### src/rtl/switch_pkg.sv
// Shared types for the switch output-port slice.
//   DEPTH_DEF   : default packet-buffer depth (bytes)
//   out_state_e : read-side FSM states
//   buf_entry_t : one buffered byte tagged with its end-of-packet flag
package switch_pkg;
  localparam int DEPTH_DEF = 64;

  typedef enum logic [1:0] {
    IDLE = 2'd0,
    SEND = 2'd1,
    GAP  = 2'd2
  } out_state_e;

  typedef struct packed {
    logic       eop;
    logic [7:0] data;
  } buf_entry_t;
endpackage

### src/rtl/pkt_fifo.sv
// Synchronous FIFO of buf_entry_t with first-word-fall-through head.
//   clock, reset : rising-edge clock, synchronous active-high reset
//   i_push/i_wdata : write an entry (ignored when full)
//   i_pop          : drop the head entry (ignored when empty)
//   o_head         : current head entry, valid whenever !o_empty
//   o_empty        : no entries stored
//   o_count        : occupancy, 0..DEPTH
module pkt_fifo
  import switch_pkg::*;
#(
  parameter  int DEPTH  = DEPTH_DEF,
  localparam int ADDR_W = $clog2(DEPTH)
) (
  input  logic              clock,
  input  logic              reset,
  input  logic              i_push,
  input  buf_entry_t        i_wdata,
  input  logic              i_pop,
  output buf_entry_t        o_head,
  output logic              o_empty,
  output logic [ADDR_W:0]   o_count
);
  localparam logic [ADDR_W:0] FULL_CNT = DEPTH[ADDR_W:0];

  buf_entry_t        r_mem [DEPTH];
  logic [ADDR_W-1:0] r_wr_ptr;
  logic [ADDR_W-1:0] r_rd_ptr;
  logic [ADDR_W:0]   r_count;

  logic w_push;
  logic w_pop;

  assign w_push  = i_push && (r_count != FULL_CNT);
  assign w_pop   = i_pop  && (r_count != '0);
  assign o_head  = r_mem[r_rd_ptr];
  assign o_empty = (r_count == '0);
  assign o_count = r_count;

  // Storage carries no reset; occupancy and pointers define what is live.
  always_ff @(posedge clock) begin
    if (w_push) r_mem[r_wr_ptr] <= i_wdata;
  end

  // Pointers are exactly ADDR_W bits so they wrap modulo DEPTH for free.
  always_ff @(posedge clock) begin
    if (reset) begin
      r_wr_ptr <= '0;
      r_rd_ptr <= '0;
      r_count  <= '0;
    end else begin
      if (w_push) r_wr_ptr <= r_wr_ptr + 1'b1;
      if (w_pop)  r_rd_ptr <= r_rd_ptr + 1'b1;
      case ({w_push, w_pop})
        2'b10:   r_count <= r_count + 1'b1;
        2'b01:   r_count <= r_count - 1'b1;
        default: r_count <= r_count;
      endcase
    end
  end
endmodule

### src/rtl/switch_out_port.sv
// Output-port stage: buffers routed bytes and hands whole packets to the
// external reader over the port/ready/read handshake.
//   clock, reset      : rising-edge clock, synchronous active-high reset
//   in_data/in_valid/in_eop, in_ready : byte stream from the switch core
//   port, ready, read : reader interface (byte, packet-available, advance)
//   pkt_count         : number of complete packets held in the buffer
module switch_out_port
  import switch_pkg::*;
#(
  parameter  int DEPTH  = DEPTH_DEF,
  localparam int ADDR_W = $clog2(DEPTH)
) (
  input  logic              clock,
  input  logic              reset,
  input  logic [7:0]        in_data,
  input  logic              in_valid,
  input  logic              in_eop,
  output logic              in_ready,
  output logic [7:0]        port,
  output logic              ready,
  input  logic              read,
  output logic [ADDR_W:0]   pkt_count
);
  localparam logic [ADDR_W:0] FULL_CNT = DEPTH[ADDR_W:0];

  out_state_e      r_state;
  out_state_e      w_state_nxt;
  logic [7:0]      r_port;
  logic            r_cur_eop;
  logic [ADDR_W:0] r_pkt_count;

  buf_entry_t      w_head;
  buf_entry_t      w_wdata;
  logic            w_empty;
  logic [ADDR_W:0] w_count;
  logic            w_push;
  logic            w_pop;
  logic            w_load;
  logic            w_clr;
  logic            w_inc;
  logic            w_dec;
  logic            w_ready;

  // in_ready depends only on buffer occupancy, never on in_valid.
  assign in_ready = (w_count != FULL_CNT);
  assign w_push   = in_valid && in_ready;
  assign w_wdata  = '{eop: in_eop, data: in_data};
  assign w_inc    = w_push && in_eop;

  pkt_fifo #(.DEPTH(DEPTH)) u_fifo (
    .clock   (clock),
    .reset   (reset),
    .i_push  (w_push),
    .i_wdata (w_wdata),
    .i_pop   (w_pop),
    .o_head  (w_head),
    .o_empty (w_empty),
    .o_count (w_count)
  );

  always_ff @(posedge clock) begin
    if (reset) r_state <= IDLE;
    else       r_state <= w_state_nxt;
  end

  // Only complete packets start a transfer, so the head is always present
  // while in SEND; the !w_empty term in IDLE is purely defensive.
  always_comb begin
    w_state_nxt = r_state;
    w_pop       = 1'b0;
    w_load      = 1'b0;
    w_clr       = 1'b0;
    w_dec       = 1'b0;
    w_ready     = 1'b0;
    case (r_state)
      IDLE: begin
        w_ready = (r_pkt_count != '0);
        if (w_ready && read && !w_empty) begin
          w_pop       = 1'b1;
          w_load      = 1'b1;
          w_state_nxt = SEND;
        end
      end
      SEND: begin
        w_ready = 1'b1;
        if (read) begin
          if (r_cur_eop) begin
            w_clr       = 1'b1;
            w_dec       = 1'b1;
            w_state_nxt = GAP;
          end else begin
            w_pop  = 1'b1;
            w_load = 1'b1;
          end
        end
      end
      GAP:     w_state_nxt = IDLE;
      default: w_state_nxt = IDLE;
    endcase
  end

  // r_cur_eop remembers whether the byte now on port closes the packet.
  always_ff @(posedge clock) begin
    if (reset) begin
      r_port      <= '0;
      r_cur_eop   <= 1'b0;
      r_pkt_count <= '0;
    end else begin
      if (w_load) begin
        r_port    <= w_head.data;
        r_cur_eop <= w_head.eop;
      end else if (w_clr) begin
        r_port    <= '0;
        r_cur_eop <= 1'b0;
      end
      // An eop arriving on the edge the previous packet finishes nets to zero.
      case ({w_inc, w_dec})
        2'b10:   r_pkt_count <= r_pkt_count + 1'b1;
        2'b01:   r_pkt_count <= r_pkt_count - 1'b1;
        default: r_pkt_count <= r_pkt_count;
      endcase
    end
  end

  assign port      = r_port;
  assign ready     = w_ready;
  assign pkt_count = r_pkt_count;
endmodule

### config.mk
export PLATFORM = asap7
export DESIGN_NAME = switch_out_port
export DESIGN_NICKNAME = d
export VERILOG_FILES = /design/src/rtl/switch_pkg.sv /design/src/rtl/pkt_fifo.sv /design/src/rtl/switch_out_port.sv
export SDC_FILE = /design/constraint.sdc
export NUM_CORES = 1
export LEC_CHECK = 0
export ABC_AREA = 1
export BUFFER_PORTS_ARGS = -buffer_cell BUFx2_ASAP7_75t_R
export CAP_MARGIN = 20
export CELL_PAD_IN_SITES_DETAIL_PLACEMENT = 1
export CELL_PAD_IN_SITES_GLOBAL_PLACEMENT = 2
export CORE_MARGIN = 1.2
export CORE_UTILIZATION = 46
export CORNER = BC
export DETAILED_ROUTE_END_ITERATION = 12
export PLACE_DENSITY = 0.84
export SETUP_SLACK_MARGIN = 30.0
export SYNTH_ARGS = -nofsm -noshare
export SYNTH_HDL_FRONTEND = slang
export SYNTH_SLANG_ARGS = --single-unit
### constraint.sdc
# times in ps, capacitances in fF
create_clock -name clock -period 739 [get_ports clock]
set_input_delay 36.95 -clock clock [delete_from_list [all_inputs] [get_ports clock]]
set_output_delay 36.95 -clock clock [all_outputs]
set_load 5 [all_outputs]
==> results.ini, run 1 <==
[timing]
finalSetupTns_ps=0
fin_skew_ps=8.468
tightest_slew_ps=251.9
fmax_ghz=2.229
slew_violations=0
period_share_pct=60.70
period_minus_slack_ps=448.6
hold_viol_final=0
max_slew_margin_pct=21.27
setup_viol_count_final=0
rsz0062_at_grt=no

[placement]
dp_hpwl_um=6142
placed_area_um2=427.3
gp_congestion=0.5592
io_buffers=29

[synth]
async_flop_share_pct=0
netlist_area_um2=436.6
ys_seq_area_share_pct=41.35
synth_flop_cell=DFFHQNx1
netlist_instances=3329
ys_ff_latch=619
syn_area_per_cell_um2=0.1311
synth_fp_nets=3345
ys_types=36
yosysWarnings=1

[clocking]
cts_tree=done
cts_max_level=2
cts_buffers=34
clk_path_buf_depth=3
clkLatencyLatePin_ps=73
cts_root_buf=BUFx8
clkTransAtPathRegs_ps=15
cts.sinks=619

[floorplan]
initial_core_util_pct=46.57
core_area_um2=937.5
design.die.area_um2=1103
fp.dieW_um=33.21
rows=113
die_height_um=33.21
ios=30

[worst_hold_path]
min-delay-start=in_data[1]
min_path_type=in2reg

[grt]
m3_usage_pct=22.61
grt_pass1_wl_um=15400
grt_max_degree=95
busiest_layer=M2
use_m2_pct=27.08
grt.overflow.total=0
grt_pass1_vias=26665
track_usage_pct=10.87
m4_usage_pct=1.753

[detailed_routing]
detail_route.wl_per_cell_um=2.964
drtIter0Drc=479
antenna_left=0
vias_per_cell=8.369
vias=28824
drcViolationCount=0
drt-total-wl_um=10210
drtPass1Iterations=4

[layout]
fillCellCount=5739
drive_gt1_share_pct=23.51
diodes=0
area_growth_pct=1.333
fin_area_um2=442.4
fin_nets=3154

[flow_run]
drv_cap=0

[setup_path]
cp_slowest_cell=INVx3
critPathMaxFanout=91
critPathKind=reg2reg
cp.required_ps=793
crit_arrival_ps=503
crit_path_cell_trace=BUFx6f, INVx3, BUFx16f, BUFx3, AO21x1, AOI21x1, AOI211x1, AOI211x1, OAI21x1, AOI21x1, OAI21x1, AOI21x1
cp_common_cell=AOI21x1
max_stage_delay_ps=62
critPathLaunchType=register
endpoint_kind=register

[power]
p_leak_nw=307.5
power_density_nw_per_um2=7871
power_w=0.003482
ir_worst_vdd_v=0.003229

[outcome]
status=finished, final reports clean

[critical path: cells and delay by family (launching register included)]
kind,cells,cell delay (ps)
compound gates,8,128
buf+inv,4,171
flops,1,41
[stage by stage]
stage / cells / setup slack (ps) / hold slack [ps] / util, %
5_1_grt: 3444 / 276.9 / 3.390 / 47.19
2_1_floorplan: 3329 / 430.4 / 42.99 / -
3_3_place_gp: 3381 / 289.7 / 43.90 / 45.51
6_report: 3444 / 290.4 / 7.948 / 47.19
4_1_cts: 3443 / 295.1 / 0.9268 / 47.15
3_5_place_dp: 3383 / 307.0 / 43.76 / 45.58
[power by group]
group / switching (W) / internal, W
Clock: 0.000458 / 0.000544
Sequential: 0.0000610 / 0.00138
Combinational: 0.000609 / 0.000428
[cells in the final DEF, fill, tap and decap left out, drive strengths merged, types with 72 or more instances in the layout]
cell type	n
AND3	116
AO21	495
AOI21	187
AOI211	78
BUF	113
DFFHQN	619
INV	148
NAND2	596
NOR2	141
OA21	527
OAI21	72
[flip-flops by register name (all words and copies together), names as in the netlist, named ones only]
register         flops
u_fifo.r_wr_ptr      6
u_fifo.o_count       7
r_cur_eop            1
port                 8
r_state              2
u_fifo.r_mem       576
u_fifo.r_rd_ptr      6
pkt_count            7
[worst paths after layout]
check             slack (ps)                   to  cells past startpoint
setup / recovery         290              port[5]                     12
hold / removal             8  u_fifo.r_mem[19][1]                      2
setup reg to reg         290              port[5]                     12
hold reg to reg           44  u_fifo.r_mem[13][6]                      2
[layer usage]
metal  routed length, µm  share of wire (%)  up-vias
M6                     3              0.029        0
M3                  5007                 49     1120
M5                   128                1.3        4
M7                     0                  0        -
M2                  4353                 43    16824
M4                   715                7.0       94
M1                     -                  -    10782
[cells in the mapped netlist (2+ instances only)]
master	count	area share [%]
AND3x4	2	0.094
BUFx6f	11	0.37
AO21x1	494	9.9
OAI22x1	10	0.33
AND2x2	30	0.60
FAx1	3	0.14
AOI211x1	78	3.1
NAND2x2	39	1.3
DFFHQNx1	619	41
OAI21x1	72	1.9
NOR2x2	2	0.067
NAND3x1	3	0.11
BUFx5	3	0.080
OA21x2	527	12
NOR2x1	139	2.8
INVx2	2	0.027
INVx1	140	1.4
BUFx4f	5	0.13
AND3x1	114	2.3
BUFx3	40	0.80
OA22x2	2	0.067
AOI21x1	187	5.0
XOR2x2	10	0.37
OR4x1	3	0.070
BUFx2	224	3.7
BUFx12f	3	0.18
OR2x2	2	0.040
NAND2x1	557	11
[area by class of cell]
class | count | area (µm²) | share of cell area, %
clock inverters | 5 | 0.3645 | 0.08240
inverters | 143 | 6.401 | 1.447
repair buffers | 59 | 5.890 | 1.332
clock buffers | 54 | 14.33 | 3.240
well taps | 283 | 8.252 | 1.865
multi-input cells | 2281 | 226.6 | 51.22
flip-flops and latches | 619 | 180.5 | 40.81
[cell families (layout without fill, tap and decap cells)]
family	count (synthesis)	count (layout)	synth area share (%)
xor gates and xnor gates	12	12	0.4475
AOI/OAI and AO/OA	1372	1372	32.72
DFF	619	619	41.35
buffers and inverters	429	261	6.750
and+or+nand+nor	894	894	18.60
adders and majority gates	3	3	0.1403
[timing repair]
action                    in CTS  in global routing
hold buffers                   1                  0
setup buffers                  0                  0
hold endpoints to repair       2                  0
gates resized for setup        0                  0
(Power assumes the default switching activity.)
==> inputs of run 2 (changes only) <==
--- a/config.mk
+++ b/config.mk
@@ -11,10 +11,10 @@
 export CELL_PAD_IN_SITES_DETAIL_PLACEMENT = 1
 export CELL_PAD_IN_SITES_GLOBAL_PLACEMENT = 2
 export CORE_MARGIN = 1.2
-export CORE_UTILIZATION = 46
+export CORE_UTILIZATION = 43
 export CORNER = BC
 export DETAILED_ROUTE_END_ITERATION = 12
-export PLACE_DENSITY = 0.84
+export PLACE_DENSITY = 0.8
 export SETUP_SLACK_MARGIN = 30.0
 export SYNTH_ARGS = -nofsm -noshare
 export SYNTH_HDL_FRONTEND = slang
==> constraint.sdc (replaced) <==
# times in ps, capacitances in fF
create_clock -name clock -period 460 [get_ports clock]
set_input_delay 23 -clock clock [delete_from_list [all_inputs] [get_ports clock]]
set_output_delay 23 -clock clock [all_outputs]
set_load 5 [all_outputs]
==> run 2 against run 1 <==
Effect of this change: utilization is 2.9 points lower; cell count grew 1.3%; sequential share of layout area is 0.25 points lower; critical path type unchanged; critical endpoint is now u_fifo.r_mem[17][4]; highest routed layer unchanged.
==> results.ini, run 2 (same netlist as run 1, synthesis figures left out) <==
[layout]
area_growth_pct=1.967
fin_area_um2=445.1
layout_common_cells=DFFHQNx1 (617), NAND2x1 (557), OA21x2 (527), AO21x1 (494), AOI21x1 (187)
fin_nets=3186
drive_gt1_share_pct=24.32
largest_register_ffs=576
multi_input_area_um2=226.6
top_register=u_fifo.r_mem
mostFrequentLayoutCell=DFFHQNx1
seq_area_um2=180.5
fillCellCount=6071
fin_util_pct=44.30
diodes=0

[grt]
grt_pass1_wl_um=15660
grt.overflow.total=0
grt_max_degree=84
grt_pass1_vias=26582
track_usage_pct=10.39

[detailed_routing]
antenna_left=0
drtIter0Drc=593
drcViolationCount=0
drt-total-wl_um=10390
detail_route.wl_per_cell_um=2.977
vias=28581
vias_per_cell=8.194
drtPass1Iterations=3

[clocking]
cts_hold_buf=9
cts_tree=done
clk_path_buf_depth=3
cts_root_buf=BUFx8
cts_setup_buffers=0
clkTransAtPathRegs_ps=15
clkLatencyLatePin_ps=73
cts_max_level=2
cts.sinks=619
cts_resized=0
cts_buffers=35

[worst_hold_path]
min-delay-start=in_data[4]
min_path_type=in2reg
whs_path_depth=2
whs_endpoint=u_fifo.r_mem[43][4]

[timing]
fmax_ghz=2.874
tightest_slew_ps=213.0
fin_skew_ps=8.810
period_minus_slack_ps=347.9
period_share_pct=75.63
slew_violations=0
rsz0062_at_grt=no
fin_ws_ps=112.1
hold_viol_final=0
max_slew_margin_pct=33.42
finalSetupTns_ps=0
setup_viol_count_final=0

[floorplan]
rows=117
fp.dieW_um=34.26
initial_core_util_pct=43.45
ios=30
die_height_um=34.26
core_area_um2=1005
design.die.area_um2=1174

[setup_path]
regToRegStartpoint=u_fifo.o_count[3]
reg2regPathDepth=8
critPathLaunchType=register
cp.required_ps=519
critPathKind=reg2reg
endpoint_kind=register
critPathMaxFanout=17
r2r-end=u_fifo.r_mem[17][4]
crit_arrival_ps=407
rrSetupSlack_ps=112

[placement]
place_ws_ps=120.1
placed_area_um2=429.6
io_buffers=29
dp_hpwl_um=6471
gp_congestion=0.5606

[power]
p_leak_nw=309.8
power_density_nw_per_um2=12630
ir_worst_vdd_v=0.004056

[outcome]
status=finished, final reports clean

[flow_run]
drv_cap=0

## run 2: worst max path at each step
stage | end | slack [ps] | startpoint
floorplan | pkt_count[5] | 151 | u_fifo.o_count[3]
detailed placement | u_fifo.r_mem[17][2] | 120 | u_fifo.o_count[3]
global route | u_fifo.r_mem[17][4] | 101 | u_fifo.o_count[3]
global placement | u_fifo.r_mem[17][4] | 127 | u_fifo.o_count[3]
CTS | u_fifo.r_mem[17][4] | 118 | u_fifo.o_count[3]
finish | u_fifo.r_mem[17][4] | 112 | u_fifo.o_count[3]
## run 2: power by group
group          switching, W  internal (W)  leakage, nW  total, W
clock network      0.000747      0.000875         14.5   0.00162
logic               0.00100      0.000687          212   0.00169
registers         0.0000939       0.00222         83.0   0.00231
## run 2: layer usage
layer  up-vias  GRT usage, %  routed length [µm]
M7           -             0                   0
M6           0             0                   3
M5           2         1.044                 112
M4          77         1.313                 630
M3        1090         21.26                5042
M2       16566         26.62                4596
M1       10846             -                   -
## run 2: layout make-up
class                   instances  share of cell area, %
clock inverters                 8                 0.1539
well taps                     293                  1.919
flip-flops and latches        619                  40.56
multi-input cells            2281                  50.90
inverters                     143                  1.438
repair buffers                 90                  1.828
clock buffers                  54                  3.200
## run 2: critical path, cell delays in order, from the launching register on
cell and delay, ps:
DFFHQNx1 54, NAND2x2 18, NOR2x2 14, AOI21x1 41, AND2x2 25, AND3x1 69, NAND2x2 49, NAND2x1 19
OA21x2 18
## run 2: through the flow
stage | cells | hold WS (ps) | total power (W)
floorplan | 3329 | 40.36 | 0.003854
global placement | 3417 | 43.99 | 0.004046
detailed placement | 3417 | 44.14 | 0.004062
CTS | 3488 | 6.641 | 0.005634
global route | 3488 | 6.486 | 0.005767
finish | 3488 | 6.960 | 0.005623
==> inputs of run 3 (changes only) <==
--- a/config.mk
+++ b/config.mk
@@ -11,10 +11,10 @@
 export CELL_PAD_IN_SITES_DETAIL_PLACEMENT = 1
 export CELL_PAD_IN_SITES_GLOBAL_PLACEMENT = 2
 export CORE_MARGIN = 1.2
-export CORE_UTILIZATION = 43
+export CORE_UTILIZATION = 39
 export CORNER = BC
 export DETAILED_ROUTE_END_ITERATION = 12
-export PLACE_DENSITY = 0.8
+export PLACE_DENSITY = 0.76
 export SETUP_SLACK_MARGIN = 30.0
 export SYNTH_ARGS = -nofsm -noshare
 export SYNTH_HDL_FRONTEND = slang
==> constraint.sdc (replaced) <==
# times in ps, capacitances in fF
create_clock -name clock -period 310 [get_ports clock]
set_input_delay 15.5 -clock clock [delete_from_list [all_inputs] [get_ports clock]]
set_output_delay 15.5 -clock clock [all_outputs]
set_load 5 [all_outputs]
==> run 3 against run 2 <==
Effect of this change: cell area grew 3.4%; combinational power grew 62%; critical path depth grew 2; first-iteration DRC count shrank 17%; via count grew 3.2%; utilization shrank 2.8 points; highest routed layer is now M5.
==> results.ini, run 3 (same netlist as run 1, synthesis figures left out) <==
[clocking]
cts_root_buf=BUFx8
clkLatencyLatePin_ps=74
clkTransAtPathRegs_ps=13
cts.sinks=619
cts_buffers=36
cts_max_level=2
clk_path_buf_depth=3
cts_tree=done

[setup_path]
rrSetupSlack_ps=30
cp_common_cell=AOI21x1
critPathKind=reg2reg
crit_arrival_ps=340
critPathBufInv=2
critPathLaunchType=register
r2r-end=r_cur_eop
cp_slowest_cell=DFFHQNx3
reg2regPathDepth=10
crit_path_cell_trace=BUFx6f, BUFx4, AO21x1, AOI21x1, AOI211x1, AOI211x1, OAI21x1, AOI21x1, OAI21x1, AOI21x1
cp.required_ps=371
crit_family=compound AO/OA/AOI/OAI gates
critPathMaxFanout=33
max_stage_delay_ps=58
endpoint_kind=register

[layout]
drive_gt1_share_pct=27.18
top_register=u_fifo.r_mem
area_growth_pct=5.421
mostFrequentLayoutCell=DFFHQNx1
fin_nets=3302
fillCellCount=6445
fin_util_pct=41.53
largest_register_ffs=576
final_cells=3619
diodes=0
layout_common_cells=DFFHQNx1 (613), NAND2x1 (555), OA21x2 (527), AO21x1 (494), AOI21x1 (187)

[placement]
placed_cells=3486
gp_congestion=0.5780
dp_hpwl_um=6898
io_buffers=29

[floorplan]
design.die.area_um2=1286
initial_core_util_pct=39.39
core_area_um2=1108
die_height_um=35.86
ios=30
rows=123
fp.dieW_um=35.86

[timing]
fmax_ghz=3.576
period_share_pct=90.20
slew_violations=0
fin_skew_ps=8.882
setup_viol_count_final=0
finalSetupTns_ps=0
tightest_slew_ps=156.0
rsz0062_at_grt=yes
period_minus_slack_ps=279.6
max_slew_margin_pct=51.24
hold_viol_final=0

[worst_hold_path]
min-delay-start=in_data[4]
whs_path_depth=4
whs_endpoint=u_fifo.r_mem[48][4]
min_path_type=in2reg

[power]
power_density_nw_per_um2=18700
p_leak_nw=328.9
ir_worst_vdd_v=0.006076

[flow_run]
drv_cap=0

[detailed_routing]
vias=29486
vias_per_cell=8.148
drtIter0Drc=490
drcViolationCount=0
drtPass1Iterations=4
drt-total-wl_um=10790
antenna_left=0
detail_route.wl_per_cell_um=2.983

[outcome]
status=finished, final reports clean

[grt]
grt_max_degree=65
grt_pass1_wl_um=15790
grt_pass1_vias=26654
track_usage_pct=9.762
grt.overflow.total=0

## run 3: cell types whose count changed in the layout (fill, tap and decap cells not counted), moves of 4 or more
cell / delta
DFFHQNx2: +4
BUFx6f: +31
BUFx12: +5
DFFHQNx1: -4
INVx3: -5
BUFx4f: +4
BUFx2: +13
BUFx3: +53
BUFx12f: +9
## run 3: cell type report
cell class | count | area, µm² | share of cell area, %
repair inverters | 1 | 0.08748 | 0.01901
clock inverters | 5 | 0.6707 | 0.1457
clock buffers | 58 | 14.74 | 3.203
well taps | 308 | 8.981 | 1.952
flip-flops and latches | 619 | 180.6 | 39.24
multi-input cells | 2281 | 226.8 | 49.29
inverters | 143 | 6.765 | 1.470
repair buffers | 204 | 21.55 | 4.682
## run 3: metrics by stage
stage	instance area, µm²	total power (W)	setup WS, ps	hold slack, ps
final	460.2	0.008606	30.39	4.152
after global routing	460.2	0.008823	28.51	1.800
after CTS	453.8	0.008487	28.34	0.2248
after detailed placement	436.2	0.006097	18.11	43.86
after global placement	436.2	0.006071	18.48	43.76
after floorplan	436.7	0.005725	10.13	32.86
## run 3: what timing repair did
action / CTS / global route
setup buffers: 5 / 39
hold endpoints to repair: 121 / 0
cloned: 0 / 4
setup endpoints to repair: 11 / 194
pin swaps: 2 / 25
resized for setup: 2 / 41
hold buffers: 22 / 0
## run 3: power by group
group	leakage, nW	switching (W)	internal [W]
clock network	14.8	0.00112	0.00133
logic	231	0.00157	0.00116
registers	83.1	0.000119	0.00330
total	329	0.00281	0.00579
## run 3: worst max-delay path by stage
stage	to	slack, ps	depth (start not counted)	startpoint
global route	port[1]	29	12	register
floorplan	pkt_count[5]	10	14	u_fifo.o_count[3]
CTS	port[6]	28	11	register
finish	r_cur_eop	30	10	register
global placement	pkt_count[5]	18	13	u_fifo.o_count[3]
detailed placement	pkt_count[5]	18	13	u_fifo.o_count[3]
## run 3: worst register-to-register path, stage delays in order, from the launching register on
cell	delay [ps]
DFFHQNx3	58
BUFx6f	26
BUFx4	40
AO21x1	47
AOI21x1	12
AOI211x1	12
AOI211x1	22
OAI21x1	13
AOI21x1	11
OAI21x1	14
AOI21x1	14
## run 3: metal layers
metal / track usage, % / routed length (µm) / vias up
M7: 0 / 0 / -
M6: 0 / 0 / 0
M5: 0.9269 / 122 / 0
M4: 1.275 / 662 / 71
M3: 19.91 / 5258 / 1116
M2: 25.11 / 4750 / 17221
M1: - / - / 11078
